File: src/rtl/fp32_to_bf16_pkg.sv
// Shared definitions for the FP32 -> BF16 down-converter and related BF16 units.
//   rnd_mode_e : rounding mode encoding (codes 5-7 behave as RNE)
//   FP32_* / BF16_* : field widths of the two formats
//   BF16_QNAN  : canonical quiet NaN produced for any NaN input
//   BF16_INF   : BF16 infinity magnitude (sign supplied separately)
//   fflags_t   : exception flag bundle {invalid, overflow, underflow, inexact}
package fp32_to_bf16_pkg;

    typedef enum logic [2:0] {
        RNE = 3'd0,
        RTZ = 3'd1,
        RDN = 3'd2,
        RUP = 3'd3,
        RMM = 3'd4
    } rnd_mode_e;

    localparam int FP32_EXP_W = 8;
    localparam int FP32_MAN_W = 23;
    localparam int BF16_EXP_W = 8;
    localparam int BF16_MAN_W = 7;

    // Number of FP32 mantissa bits discarded when narrowing to BF16.
    localparam int DROP_W = FP32_MAN_W - BF16_MAN_W;

    localparam logic [15:0] BF16_QNAN = 16'h7FC0;
    localparam logic [14:0] BF16_INF  = 15'h7F80;

    typedef struct packed {
        logic invalid;
        logic overflow;
        logic underflow;
        logic inexact;
    } fflags_t;

endpackage

File: src/rtl/fp32_to_bf16_round_decide.sv
// bf16_round_decide: combinational round-up / inexact decision for BF16 results.
//   sign     : sign of the value being rounded
//   lsb      : least significant kept mantissa bit
//   guard    : first discarded bit
//   sticky   : OR of all remaining discarded bits
//   rnd_mode : rounding mode (rnd_mode_e encoding; unknown codes act as RNE)
//   round_up : add one ulp to the truncated magnitude
//   inexact  : discarded bits were non-zero
module bf16_round_decide
    import fp32_to_bf16_pkg::*;
(
    input  logic       sign,
    input  logic       lsb,
    input  logic       guard,
    input  logic       sticky,
    input  logic [2:0] rnd_mode,
    output logic       round_up,
    output logic       inexact
);

    always_comb begin
        inexact  = guard | sticky;
        round_up = 1'b0;
        case (rnd_mode)
            RTZ:     round_up = 1'b0;
            RDN:     round_up = sign & (guard | sticky);
            RUP:     round_up = ~sign & (guard | sticky);
            RMM:     round_up = guard;
            default: round_up = guard & (sticky | lsb);   // RNE, also codes 5-7
        endcase
    end

endmodule

File: src/rtl/fp32_to_bf16.sv
// fp32_to_bf16: streaming FP32 -> BF16 converter, two register stages.
//   clk, reset              : clock, synchronous active-high reset
//   in_valid/in_ready       : input handshake; operand_a, rnd_mode, in_tag travel together
//   out_valid/out_ready     : output handshake; result, out_tag and per-result flags
//   invalid/overflow/underflow/inexact : flags of the presented result
//   fflags                  : sticky {invalid, overflow, underflow, inexact}
//   fflags_clear            : clears sticky flags (flags of a same-cycle result survive)
// Stage 1 registers the classification and the rounding decision; stage 2 registers
// the packed result. The only combinational path is out_ready -> in_ready.
module fp32_to_bf16
    import fp32_to_bf16_pkg::*;
#(
    parameter int TAG_W = 4
) (
    input  logic             clk,
    input  logic             reset,
    input  logic             in_valid,
    output logic             in_ready,
    input  logic [31:0]      operand_a,
    input  logic [2:0]       rnd_mode,
    input  logic [TAG_W-1:0] in_tag,
    output logic             out_valid,
    input  logic             out_ready,
    output logic [15:0]      result,
    output logic [TAG_W-1:0] out_tag,
    output logic             invalid,
    output logic             overflow,
    output logic             underflow,
    output logic             inexact,
    output logic [3:0]       fflags,
    input  logic             fflags_clear
);

    // ---------------- stage 1: classify + round decision ----------------
    logic [FP32_EXP_W-1:0] in_exp;
    logic [FP32_MAN_W-1:0] in_man;
    logic                  in_exp_ones;
    logic                  in_exp_zero;
    logic                  in_man_zero;
    logic                  dec_round_up;
    logic                  dec_inexact;

    assign in_exp      = operand_a[FP32_MAN_W +: FP32_EXP_W];
    assign in_man      = operand_a[FP32_MAN_W-1:0];
    assign in_exp_ones = &in_exp;
    assign in_exp_zero = ~|in_exp;
    assign in_man_zero = ~|in_man;

    bf16_round_decide u_round_decide (
        .sign     (operand_a[31]),
        .lsb      (operand_a[DROP_W]),
        .guard    (operand_a[DROP_W-1]),
        .sticky   (|operand_a[DROP_W-2:0]),
        .rnd_mode (rnd_mode),
        .round_up (dec_round_up),
        .inexact  (dec_inexact)
    );

    logic             s1_valid_reg;
    logic             s1_sign_reg;
    logic [14:0]      s1_kept_reg;
    logic             s1_round_up_reg;
    logic             s1_inexact_reg;
    logic             s1_is_nan_reg;
    logic             s1_is_snan_reg;
    logic             s1_is_inf_reg;
    logic             s1_is_zero_reg;
    logic             s1_exp_zero_reg;
    logic [TAG_W-1:0] s1_tag_reg;

    logic s2_valid_reg;
    logic s2_load;
    logic s1_load;
    logic out_hs;

    assign out_hs   = s2_valid_reg & out_ready;
    // Stage 2 takes stage 1's contents when it is empty or its result leaves now.
    assign s2_load  = s1_valid_reg & (~s2_valid_reg | out_ready);
    assign in_ready = ~s1_valid_reg | s2_load;
    assign s1_load  = in_valid & in_ready;

    always_ff @(posedge clk) begin
        if (reset) begin
            s1_valid_reg    <= 1'b0;
            s1_sign_reg     <= 1'b0;
            s1_kept_reg     <= '0;
            s1_round_up_reg <= 1'b0;
            s1_inexact_reg  <= 1'b0;
            s1_is_nan_reg   <= 1'b0;
            s1_is_snan_reg  <= 1'b0;
            s1_is_inf_reg   <= 1'b0;
            s1_is_zero_reg  <= 1'b0;
            s1_exp_zero_reg <= 1'b0;
            s1_tag_reg      <= '0;
        end else begin
            if (s1_load) begin
                s1_valid_reg    <= 1'b1;
                s1_sign_reg     <= operand_a[31];
                s1_kept_reg     <= operand_a[30:DROP_W];
                s1_round_up_reg <= dec_round_up;
                s1_inexact_reg  <= dec_inexact;
                s1_is_nan_reg   <= in_exp_ones & ~in_man_zero;
                // Signalling NaN: quiet bit (mantissa MSB) clear.
                s1_is_snan_reg  <= in_exp_ones & ~in_man_zero & ~in_man[FP32_MAN_W-1];
                s1_is_inf_reg   <= in_exp_ones & in_man_zero;
                s1_is_zero_reg  <= in_exp_zero & in_man_zero;
                s1_exp_zero_reg <= in_exp_zero;
                s1_tag_reg      <= in_tag;
            end else if (s2_load) begin
                s1_valid_reg <= 1'b0;
            end
        end
    end

    // ---------------- stage 2: pack ----------------
    logic [14:0] mag;
    logic        mag_exp_ones;
    logic [15:0] s2_result_next;
    fflags_t     s2_flags_next;

    // A carry out of the mantissa ripples into the exponent by design.
    assign mag          = s1_kept_reg + 15'(s1_round_up_reg);
    assign mag_exp_ones = &mag[BF16_MAN_W +: BF16_EXP_W];

    always_comb begin
        s2_result_next = {s1_sign_reg, mag};
        s2_flags_next  = '0;
        if (s1_is_nan_reg) begin
            s2_result_next        = BF16_QNAN;
            s2_flags_next.invalid = s1_is_snan_reg;
        end else if (s1_is_inf_reg) begin
            s2_result_next = {s1_sign_reg, BF16_INF};
        end else if (s1_is_zero_reg) begin
            s2_result_next = {s1_sign_reg, 15'd0};
        end else if (mag_exp_ones) begin
            s2_result_next         = {s1_sign_reg, BF16_INF};
            s2_flags_next.overflow = 1'b1;
            s2_flags_next.inexact  = 1'b1;
        end else begin
            s2_flags_next.inexact   = s1_inexact_reg;
            // Tininess judged on the unrounded operand exponent.
            s2_flags_next.underflow = s1_exp_zero_reg & s1_inexact_reg;
        end
    end

    logic [15:0]      s2_result_reg;
    logic [TAG_W-1:0] s2_tag_reg;
    fflags_t          s2_flags_reg;
    logic [3:0]       fflags_reg;

    always_ff @(posedge clk) begin
        if (reset) begin
            s2_valid_reg  <= 1'b0;
            s2_result_reg <= '0;
            s2_tag_reg    <= '0;
            s2_flags_reg  <= '0;
        end else begin
            if (s2_load) begin
                s2_valid_reg  <= 1'b1;
                s2_result_reg <= s2_result_next;
                s2_tag_reg    <= s1_tag_reg;
                s2_flags_reg  <= s2_flags_next;
            end else if (out_hs) begin
                s2_valid_reg <= 1'b0;
            end
        end
    end

    // Sticky flags: a clear wipes history but never the result leaving this cycle.
    always_ff @(posedge clk) begin
        if (reset) begin
            fflags_reg <= '0;
        end else if (out_hs) begin
            fflags_reg <= (fflags_clear ? 4'b0000 : fflags_reg) | s2_flags_reg;
        end else if (fflags_clear) begin
            fflags_reg <= '0;
        end
    end

    assign out_valid = s2_valid_reg;
    assign result    = s2_result_reg;
    assign out_tag   = s2_tag_reg;
    assign invalid   = s2_flags_reg.invalid;
    assign overflow  = s2_flags_reg.overflow;
    assign underflow = s2_flags_reg.underflow;
    assign inexact   = s2_flags_reg.inexact;
    assign fflags    = fflags_reg;

endmodule
File: config.mk
export PLATFORM = ihp-sg13g2
export DESIGN_NAME = fp32_to_bf16
export DESIGN_NICKNAME = d
export VERILOG_FILES = /design/src/rtl/fp32_to_bf16_pkg.sv /design/src/rtl/fp32_to_bf16_round_decide.sv /design/src/rtl/fp32_to_bf16.sv
export SDC_FILE = /design/constraint.sdc
export NUM_CORES = 1
export LEC_CHECK = 0
export ABC_AREA = 1
export ABC_CLOCK_PERIOD_IN_PS = 1730
export BUFFER_PORTS_ARGS = -buffer_cell sg13g2_buf_2
export CAP_MARGIN = 25
export CELL_PAD_IN_SITES_DETAIL_PLACEMENT = 1
export CELL_PAD_IN_SITES_GLOBAL_PLACEMENT = 1
export CORE_UTILIZATION = 38
export CTS_CLUSTER_SIZE = 6
export DETAILED_ROUTE_END_ITERATION = 10
export PLACE_DENSITY_LB_ADDON = 0.1
export SYNTH_ARGS = -nofsm -noshare
export SYNTH_HDL_FRONTEND = slang
export SYNTH_SLANG_ARGS = --single-unit
File: constraint.sdc
create_clock -name clk -period 1.73 [get_ports clk]
set_clock_uncertainty 0.15 [all_clocks]
set_input_delay 0.0865 -clock clk [delete_from_list [all_inputs] [get_ports clk]]
set_output_delay 0.0865 -clock clk [all_outputs]
set_load 0.005 [all_outputs]
==> results.cfg, run 1 <==
[run_status]
outcome = finished, violations left
violations = fanout limit, setup timing

[sta]
finalSetupViolCount = 2
hold_ws_ns = 0.0171
slew_viol_final = 0
worst_pin_slew_ns = 0.350
rsz0062_at_grt = true
relSlewSlack = 0.860
fin_crit_sh = 1.03
period_minus_slack_ns = 1.78
fmax_ghz = 0.561
drv_fanout = 1
finalWorstSetupSlack_ns = -0.0524
hold_viol_final = 0

[place]
postPlaceCellArea_um2 = 6250
place_hpwl_um = 9050
io_buffer_count = 73
dpl.cell_count = 466
gp_congestion = 0.575

[power]
powerDensity_nw_per_um2 = 441
p_clk_frac = 0.339
seqPwrFrac = 0.576
combPwrFrac = 0.085
switching_share = 0.176
ir_drop_mv = 4.00
p_sw_mw = 0.579
p_int_mw = 2.71
p_leak_nw = 335

[min_path]
hold_class = in2reg
whs_path_depth = 5

[logic_synthesis]
muxShareOfSynthArea = 0
yosys.area_share.simple = 0.183
synth_compound_area_frac = 0.184
synthFlopType = dfrbpq_1
yosys.cell_types.count = 26
synth_comb_area_leader = compound AO/OA/AOI/OAI gates
synth_common_cells = dfrbpq_1, a21oi_1, o21ai_1
yosysWarnings = 1
synth_top_area_share = 0.556
synthTopCellsByArea = dfrbpq_1, a21oi_1, o21ai_1
ys_ff_latch = 57
yosysTopAreaCell = dfrbpq_1
syn_area_um2 = 5030
synth_xor_area_frac = 0.0173
synth-seq-area-share = 0.556
synth.most_common_cell = dfrbpq_1
synth_area_per_cell_um2 = 16.0
netlist_instances = 315

[clock_network]
clkLatencyLatePin_ns = 0.33
clk_pin_slew_ns = 0.03
cts_tree = built
root_buffer = buf_4
cts.sinks = 57
clockBufferDepth = 2
cts_max_level = 4
cts_buffers = 17

[worst_setup_path]
worstPathArrival_ns = 1.83
crit_slowest_cell = dfrbpq_2
end_kind = flop
crit_required_ns = 1.78
reg2reg_depth = 14
start_kind = flop
path_max_fanout = 3
r2r_slack_ns = -0.05
max_stage_delay_ns = 0.19
path_class = reg2reg
path_cells = nand3_1, nor3_2, nand4_1, buf_1, nand2_1, nand2_1, inv_2, nand2_2, nor2_2, nor2b_2, nand3_1, buf_2, nand2b_2, a21oi_1

[final_layout]
n_antenna_cell = 0
design_area_um2 = 7460
drive_above_1_share = 0.216
stdcell_count = 542
fin_nets = 581
area_growth_pct = 48.4
largest_register_ffs = 16
fin_util = 0.573

[drt]
postRouteAntennaNets = 0
routed_wl_um = 12300
avgRoutedWirePerCell_um = 22.8
wl_metal4_um = 72
wl_metal2_um = 6930
vias = 2829
drc = 0
top_layer_used = Metal4
first_pass_iters = 4
dr_wl_metal3_um = 5340
vias_per_cell = 5.22
drt_iter0_markers = 108

[floorplan]
die_w_um = 150
coreArea_um2 = 13000
die_y_um = 150
tap_cells = 0
dieArea_um2 = 22500
start_util = 0.386
fp-row-count = 30
io-pin-count = 74

[grt]
first_global_vias = 3116
grt_pass1_wl_um = 19600
track_usage = 0.0785
antenna_found_initial = 0
grt_overflow = 0
grt_max_degree = 17

[run]
maxCapViolCount = 0
## worst max-delay path, delay by kind of cell (launching register included)
kind	cells	cell delay, ns
AOI/OAI and AO/OA	1	0.08
DFF	1	0.19
and+or+nand+nor	10	0.95
buffers and inverters	3	0.27
## per-layer routing
| layer | global-route usage | up-vias |
|---|---|---|
| Metal1 | - | 1529 |
| Metal2 | 0.198 | 1277 |
| Metal3 | 0.124 | 23 |
| Metal4 | 0 | 0 |
| Metal5 | 0 | - |
## metrics by stage
stage	setup slack, ns	power (mW)	setup TNS (ns)
detailed placement	-0.0695	2.13	-0.348
CTS	-0.0231	3.31	-0.0428
finish	-0.0524	3.29	-0.0904
global placement	0.0258	2.12	0
global route	-0.240	3.42	-1.87
floorplan	0.102	2.02	0
## final timing paths
check	from	end
worst min-delay path	in_valid	s1_is_nan_reg
worst max register to register	s1_kept_reg[0]	inexact
worst max-delay path	s1_kept_reg[0]	inexact
worst min register to register	s1_sign_reg	s1_sign_reg
## area by class of cell
type / count / area (um2)
Multi-Input combinational cell: 210 / 1970
Clock inverter: 7 / 38.1
Fill cell: 917 / 5550
Timing Repair Buffer: 162 / 1660
Clock buffer: 17 / 392
Tie cell: 57 / 414
Inverter: 32 / 180
Sequential cell: 57 / 2800
## logic make-up after synthesis
family	count (synthesis)
buf+inv	47
other cells	1
xor+xnor	6
flops	57
simple gates	103
compound gates	101
## layout by cell type (no fill, tap or decap)
cell type	instances
a21oi_1	54
a21oi_2	1
a22oi_1	5
and2_1	2
and4_1	1
buf_1	45
buf_2	79
buf_4	1
buf_8	16
dfrbpq_1	53
dfrbpq_2	4
dlygate4sd3_1	38
inv_1	36
inv_2	3
nand2_1	26
nand2_2	4
nand2b_1	1
nand2b_2	1
nand3_1	22
nand4_1	7
nor2_1	14
nor2_2	2
nor2b_2	1
nor3_1	9
nor3_2	5
nor4_1	6
o21ai_1	41
or2_1	1
or4_1	1
tiehi	57
xnor2_1	4
xor2_1	2
## timing repair
item,4_1_cts,5_1_grt
setup buffers,10,6
endpoints found under the setup margin,10,11
hold buffers,38,0
pin swaps,4,9
endpoints found under the hold margin,38,0
gates resized for setup,8,9
## power by group through the flow
stage / sequential (mW) / combinational, mW / clock (mW)
2_1_floorplan: 1.90 / 0.113 / 0
3_3_place_gp: 1.91 / 0.215 / 0
3_5_place_dp: 1.91 / 0.221 / 0
4_1_cts: 1.89 / 0.275 / 1.15
5_1_grt: 1.90 / 0.316 / 1.21
6_report: 1.89 / 0.280 / 1.12
(Power assumes the default switching activity.)
==> run 2, diff against run 1 <==
- CORE_MARGIN: not set -> 18
==> run 2 against run 1 <==
The flow still finishes with violations (fanout limit, setup timing); global-route usage shrank 0.42 points; wire length shrank 1.9%; total power shrank 0.64%; utilization shrank 0.45 points; first-iteration DRC count shrank 5.6%; cell count grew 0.55%; clock power is essentially flat; largest cell class unchanged.
==> results.cfg, run 2 (synthesized netlist as in run 1, its figures left out) <==
[sta]
finalSetupViolCount = 12
hold_viol_final = 0
drv_fanout = 1
slew_viol_final = 0
period_minus_slack_ns = 1.83
rsz0062_at_grt = true
fmax_ghz = 0.548
fin_crit_sh = 1.06
relSlewSlack = 0.854
finalWorstSetupSlack_ns = -0.0957
worst_pin_slew_ns = 0.367

[floorplan]
tap_cells = 0
start_util = 0.386
dieArea_um2 = 22800
fp-row-count = 30
coreArea_um2 = 13000
io-pin-count = 74
die_w_um = 151
die_y_um = 151

[power]
power_mw = 3.27
p_leak_nw = 341
powerDensity_nw_per_um2 = 442
ir_drop_mv = 4.56

[clock_network]
clockBufferDepth = 2
clkLatencyLatePin_ns = 0.33
cts_tree = built
cts.sinks = 57
root_buffer = buf_4
cts_max_level = 4
clk_pin_slew_ns = 0.03
cts_buffers = 17

[final_layout]
nFillCells = 912
final_cell_mix = buf_2, tiehi, buf_1
stdcell_count = 545
largest_register_ffs = 16
seqCellArea_um2 = 2800
multiInputGateArea_um2 = 1960
fin_nets = 584
drive_above_1_share = 0.211
final_common_cell = buf_2
n_antenna_cell = 0
area_growth_pct = 47.2

[worst_setup_path]
max_stage_delay_ns = 0.19
worstPathArrival_ns = 1.88
end_kind = flop
crit_required_ns = 1.79
path_buf_inv = 4
path_class = reg2reg
path_max_fanout = 3
cp.depth = 14
r2r_slack_ns = -0.1
r2r-end = result[13]
crit_slowest_cell = dfrbpq_2
crit_end = result[13]
path_cells = nand2_2, nor3_2, nand3_1, nor3_2, nand3_1, nor3_2, nand3_1, nand2_1, buf_1, buf_1, buf_1, buf_1, nand3_1, a21oi_1
crit_family = simple AND/OR/NAND/NOR gates
reg2reg_depth = 14
startpoint = s1_round_up_reg
reg2reg_from = s1_round_up_reg
start_kind = flop

[drt]
avgRoutedWirePerCell_um = 22.2
drc = 0
vias = 2802
drt_iter0_markers = 102
wl_metal4_um = 133
first_pass_iters = 4
wl_metal2_um = 6880
routed_wl_um = 12100
vias_per_cell = 5.14
postRouteAntennaNets = 0
dr_wl_metal3_um = 5090

[place]
gp_congestion = 0.575
dpl.cell_count = 467
place_hpwl_um = 9060
io_buffer_count = 73

[grt]
first_global_vias = 2997
grt_pass1_wl_um = 18700
antenna_found_initial = 0
grt_overflow = 0
grt_max_degree = 17
track_usage = 0.0743

[run_status]
violations = fanout limit, setup timing
outcome = finished, violations left

[min_path]
hold_class = in2reg

[run]
maxCapViolCount = 0
-- run 2: how the worst min path moves through the flow --
| stage | startpoint | cells after the start | end |
|---|---|---|---|
| 4_1_cts | operand_a[6] | 8 | s1_is_inf_reg |
| 3_3_place_gp | reset | 2 | s1_inexact_reg |
| 3_5_place_dp | reset | 2 | s1_is_snan_reg |
| 6_report | rnd_mode[2] | 7 | s1_round_up_reg |
| 2_1_floorplan | rnd_mode[1] | 2 | s1_round_up_reg |
| 5_1_grt | rnd_mode[2] | 7 | s1_round_up_reg |
-- run 2: worst min-delay path: cells and delay by family --
family,cells,cell delay [ns]
AO/OA/AOI/OAI,3,0.16
AND/OR/NAND/NOR,2,0.10
buffers and inverters,2,0.12
-- run 2: timing repair --
| item | 4_1_cts | 5_1_grt |
|---|---|---|
| hold buffers | 30 | 0 |
| endpoints found under the setup margin | 10 | 11 |
| gates resized for setup | 10 | 5 |
| pin swaps | 8 | 9 |
| hold endpoints to repair | 36 | 0 |
| setup buffers | 8 | 17 |
-- run 2: through the flow --
step | hold WS [ns] | worst slack (ns) | cell area (um2) | TNS (ns) | util
after floorplan | 0.0572 | 0.102 | 5430 | 0 | -
after global placement | 0.101 | 0.0302 | 6260 | 0 | 0.481
after detailed placement | 0.114 | -0.125 | 6260 | -0.952 | 0.481
after CTS | 0.0121 | -0.0489 | 7270 | -0.198 | 0.559
after global routing | 0.0509 | -0.259 | 7400 | -2.46 | 0.569
final | 0.0203 | -0.0957 | 7400 | -0.714 | 0.569
-- run 2: where the power goes --
| group | internal, mW | switching [mW] |
|---|---|---|
| Combinational | 0.129 | 0.142 |
| Sequential | 1.87 | 0.0269 |
| Clock | 0.708 | 0.395 |
-- run 2: layer usage --
metal	global-route usage	vias to the layer above	part of all wire
Metal2	0.193	1247	0.57
Metal3	0.114	19	0.42
Metal1	-	1536	-
Metal5	0	-	0
Metal4	0	0	0.011
-- run 2: layout make-up --
cell class              count  share of cell area
multi-input cells         210               0.266
inverters                  32              0.0243
repair buffers            165               0.218
tie cells                  57              0.0559
flip-flops and latches     57               0.378
clock inverters             7             0.00515
clock buffers              17              0.0530
==> run 3, diff against run 2 <==
- ABC_CLOCK_PERIOD_IN_PS: 1730 -> 2000
- CORE_UTILIZATION: 38 -> 42
- clock period: 1.73 -> 2 ns (I/O delays scaled with it)
==> run 3 against run 2 <==
The run ends with fanout limit unresolved; first-iteration DRC count rose by 62%; sequential share of layout area rose by 0.77 points; worst setup slack improved by 0.16 ns; clock-buffer cell count did not move; clock power fell by 13%; critical endpoint is now overflow; register-to-register slack improved by 0.16 ns; critical path type unchanged; utilization rose by 5.9 points; sequential power fell by 13%; non-clock buffer count fell by 22; sequential cell count did not move.
==> results.cfg, run 3 (synthesized netlist as in run 1, its figures left out) <==
[grt]
antenna_found_initial = 0
grt_max_degree = 17
track_usage = 0.0807
first_global_vias = 2968
grt_overflow = 0
grt_pass1_wl_um = 19300

[sta]
fmax_ghz = 0.516
relSlewSlack = 0.857
rsz0062_at_grt = true
period_minus_slack_ns = 1.94
fin_crit_sh = 0.969
drv_fanout = 1
hold_viol_final = 0
finalSetupViolCount = 0
slew_viol_final = 0
worst_pin_slew_ns = 0.358

[worst_setup_path]
max_stage_delay_ns = 0.23
r2r-end = overflow
path_class = reg2reg
reg2reg_depth = 13
path_cells = nand3_1, nor3_2, nand4_1, buf_2, nor3_2, nand3_1, nand2_1, nand2_1, nor2b_1, nand3_1, buf_2, nand2b_1, a21oi_1
end_kind = flop
crit_top_cell = nand3_1
worstPathArrival_ns = 1.99
path_buf_inv = 2
crit_required_ns = 2.05
path_max_fanout = 3
r2r_slack_ns = 0.06
reg2reg_from = s1_kept_reg[1]
crit_family = simple AND/OR/NAND/NOR gates
crit_slowest_cell = dfrbpq_1
start_kind = flop

[min_path]
whs_path_depth = 8
hp-start = operand_a[10]
hold_end = s1_is_zero_reg
hold_class = in2reg

[final_layout]
area_growth_pct = 44.1
final_cell_mix = buf_2, tiehi, a21oi_1, dfrbpq_1, o21ai_1
final_common_cell = buf_2
fin_util = 0.628
fin_nets = 562
n_antenna_cell = 0
design_area_um2 = 7240
largest_register_ffs = 16
drive_above_1_share = 0.203

[drt]
avgRoutedWirePerCell_um = 23.6
wl_metal2_um = 7040
vias = 2818
dr_wl_metal3_um = 5040
drc = 0
wl_metal4_um = 262
drt_iter0_markers = 165
vias_per_cell = 5.39
routed_wl_um = 12300
first_pass_iters = 4
postRouteAntennaNets = 0

[place]
io_buffer_count = 73
place_hpwl_um = 9070
gp_congestion = 0.579
postPlaceCellArea_um2 = 6140

[clock_network]
clockBufferDepth = 2
cts.sinks = 57
clk_pin_slew_ns = 0.03
cts_max_level = 4
clkLatencyLatePin_ns = 0.33
cts_tree = built
cts_buffers = 17
root_buffer = buf_4

[floorplan]
tap_cells = 0
start_util = 0.436
die_y_um = 145
io-pin-count = 74
fp-row-count = 28
die_w_um = 145
coreArea_um2 = 11500
dieArea_um2 = 21100

[run_status]
violations = fanout limit
outcome = finished, violations left

[run]
maxCapViolCount = 0

[power]
powerDensity_nw_per_um2 = 391
ir_drop_mv = 5.64
p_leak_nw = 258
power_mw = 2.83
-- run 3: cell count changes in the layout (fill, tap and decap cells not counted), sizes merged --
cell	change
dlygate4sd3	+3
buf	-25
-- run 3: power by group --
group / switching, mW / internal, mW / total (mW)
clock network: 0.348 / 0.611 / 0.959
logic: 0.124 / 0.110 / 0.234
registers: 0.0244 / 1.61 / 1.64
total: 0.496 / 2.34 / 2.83
-- run 3: worst reg2reg max path, stage by stage, from the launching register on --
cell and delay [ns]:
dfrbpq_1 0.23, nand3_1 0.16, nor3_2 0.16, nand4_1 0.15, buf_2 0.11, nor3_2 0.09, nand3_1 0.12, nand2_1 0.07
nand2_1 0.06, nor2b_1 0.07, nand3_1 0.14, buf_2 0.12, nand2b_1 0.10, a21oi_1 0.08
-- run 3: how the worst max path moves through the flow --
stage | startpoint | endpoint | slack, ns | depth (start not counted)
final | s1_kept_reg[1] | overflow | 0.06 | 13
after global routing | s1_round_up_reg | overflow | -0.07 | 12
after detailed placement | s1_round_up_reg | result[5] | 0.03 | 12
after CTS | s1_round_up_reg | result[2] | 0.02 | 12
after floorplan | s1_round_up_reg | inexact | 0.37 | 11
after global placement | s1_kept_reg[1] | result[5] | 0.15 | 13
-- run 3: final cells by class --
cell class	count	area, um2
fill	780	4290
sequential	57	2800
clock inverter	7	38.1
tie	57	414
multi-input combinational	210	1950
inverter	32	178
clock buffer	17	392
timing repair buffer	143	1480
-- run 3: metal layers --
metal   share of wire  GRT usage
Metal5              0          0
Metal3           0.41      0.118
Metal2           0.57      0.217
Metal4          0.021          0
-- run 3: through the flow --
| step | setup WS (ns) | hold slack (ns) | cells | TNS [ns] |
|---|---|---|---|---|
| 3_5_place_dp | 0.0319 | 0.112 | 451 | 0 |
| 2_1_floorplan | 0.372 | 0.0707 | 371 | 0 |
| 6_report | 0.0624 | 0.0458 | 523 | 0 |
| 3_3_place_gp | 0.153 | 0.108 | 451 | 0 |
| 4_1_cts | 0.0205 | 0.0473 | 509 | 0 |
| 5_1_grt | -0.0695 | 0.0972 | 523 | -0.364 |
-- run 3: what timing repair did --
action | CTS | global route
gates resized for setup | 0 | 7
setup buffers | 1 | 14
hold endpoints to repair | 37 | 0
hold buffers | 33 | 0
pin swaps | 1 | 11
setup endpoints to repair | 5 | 12
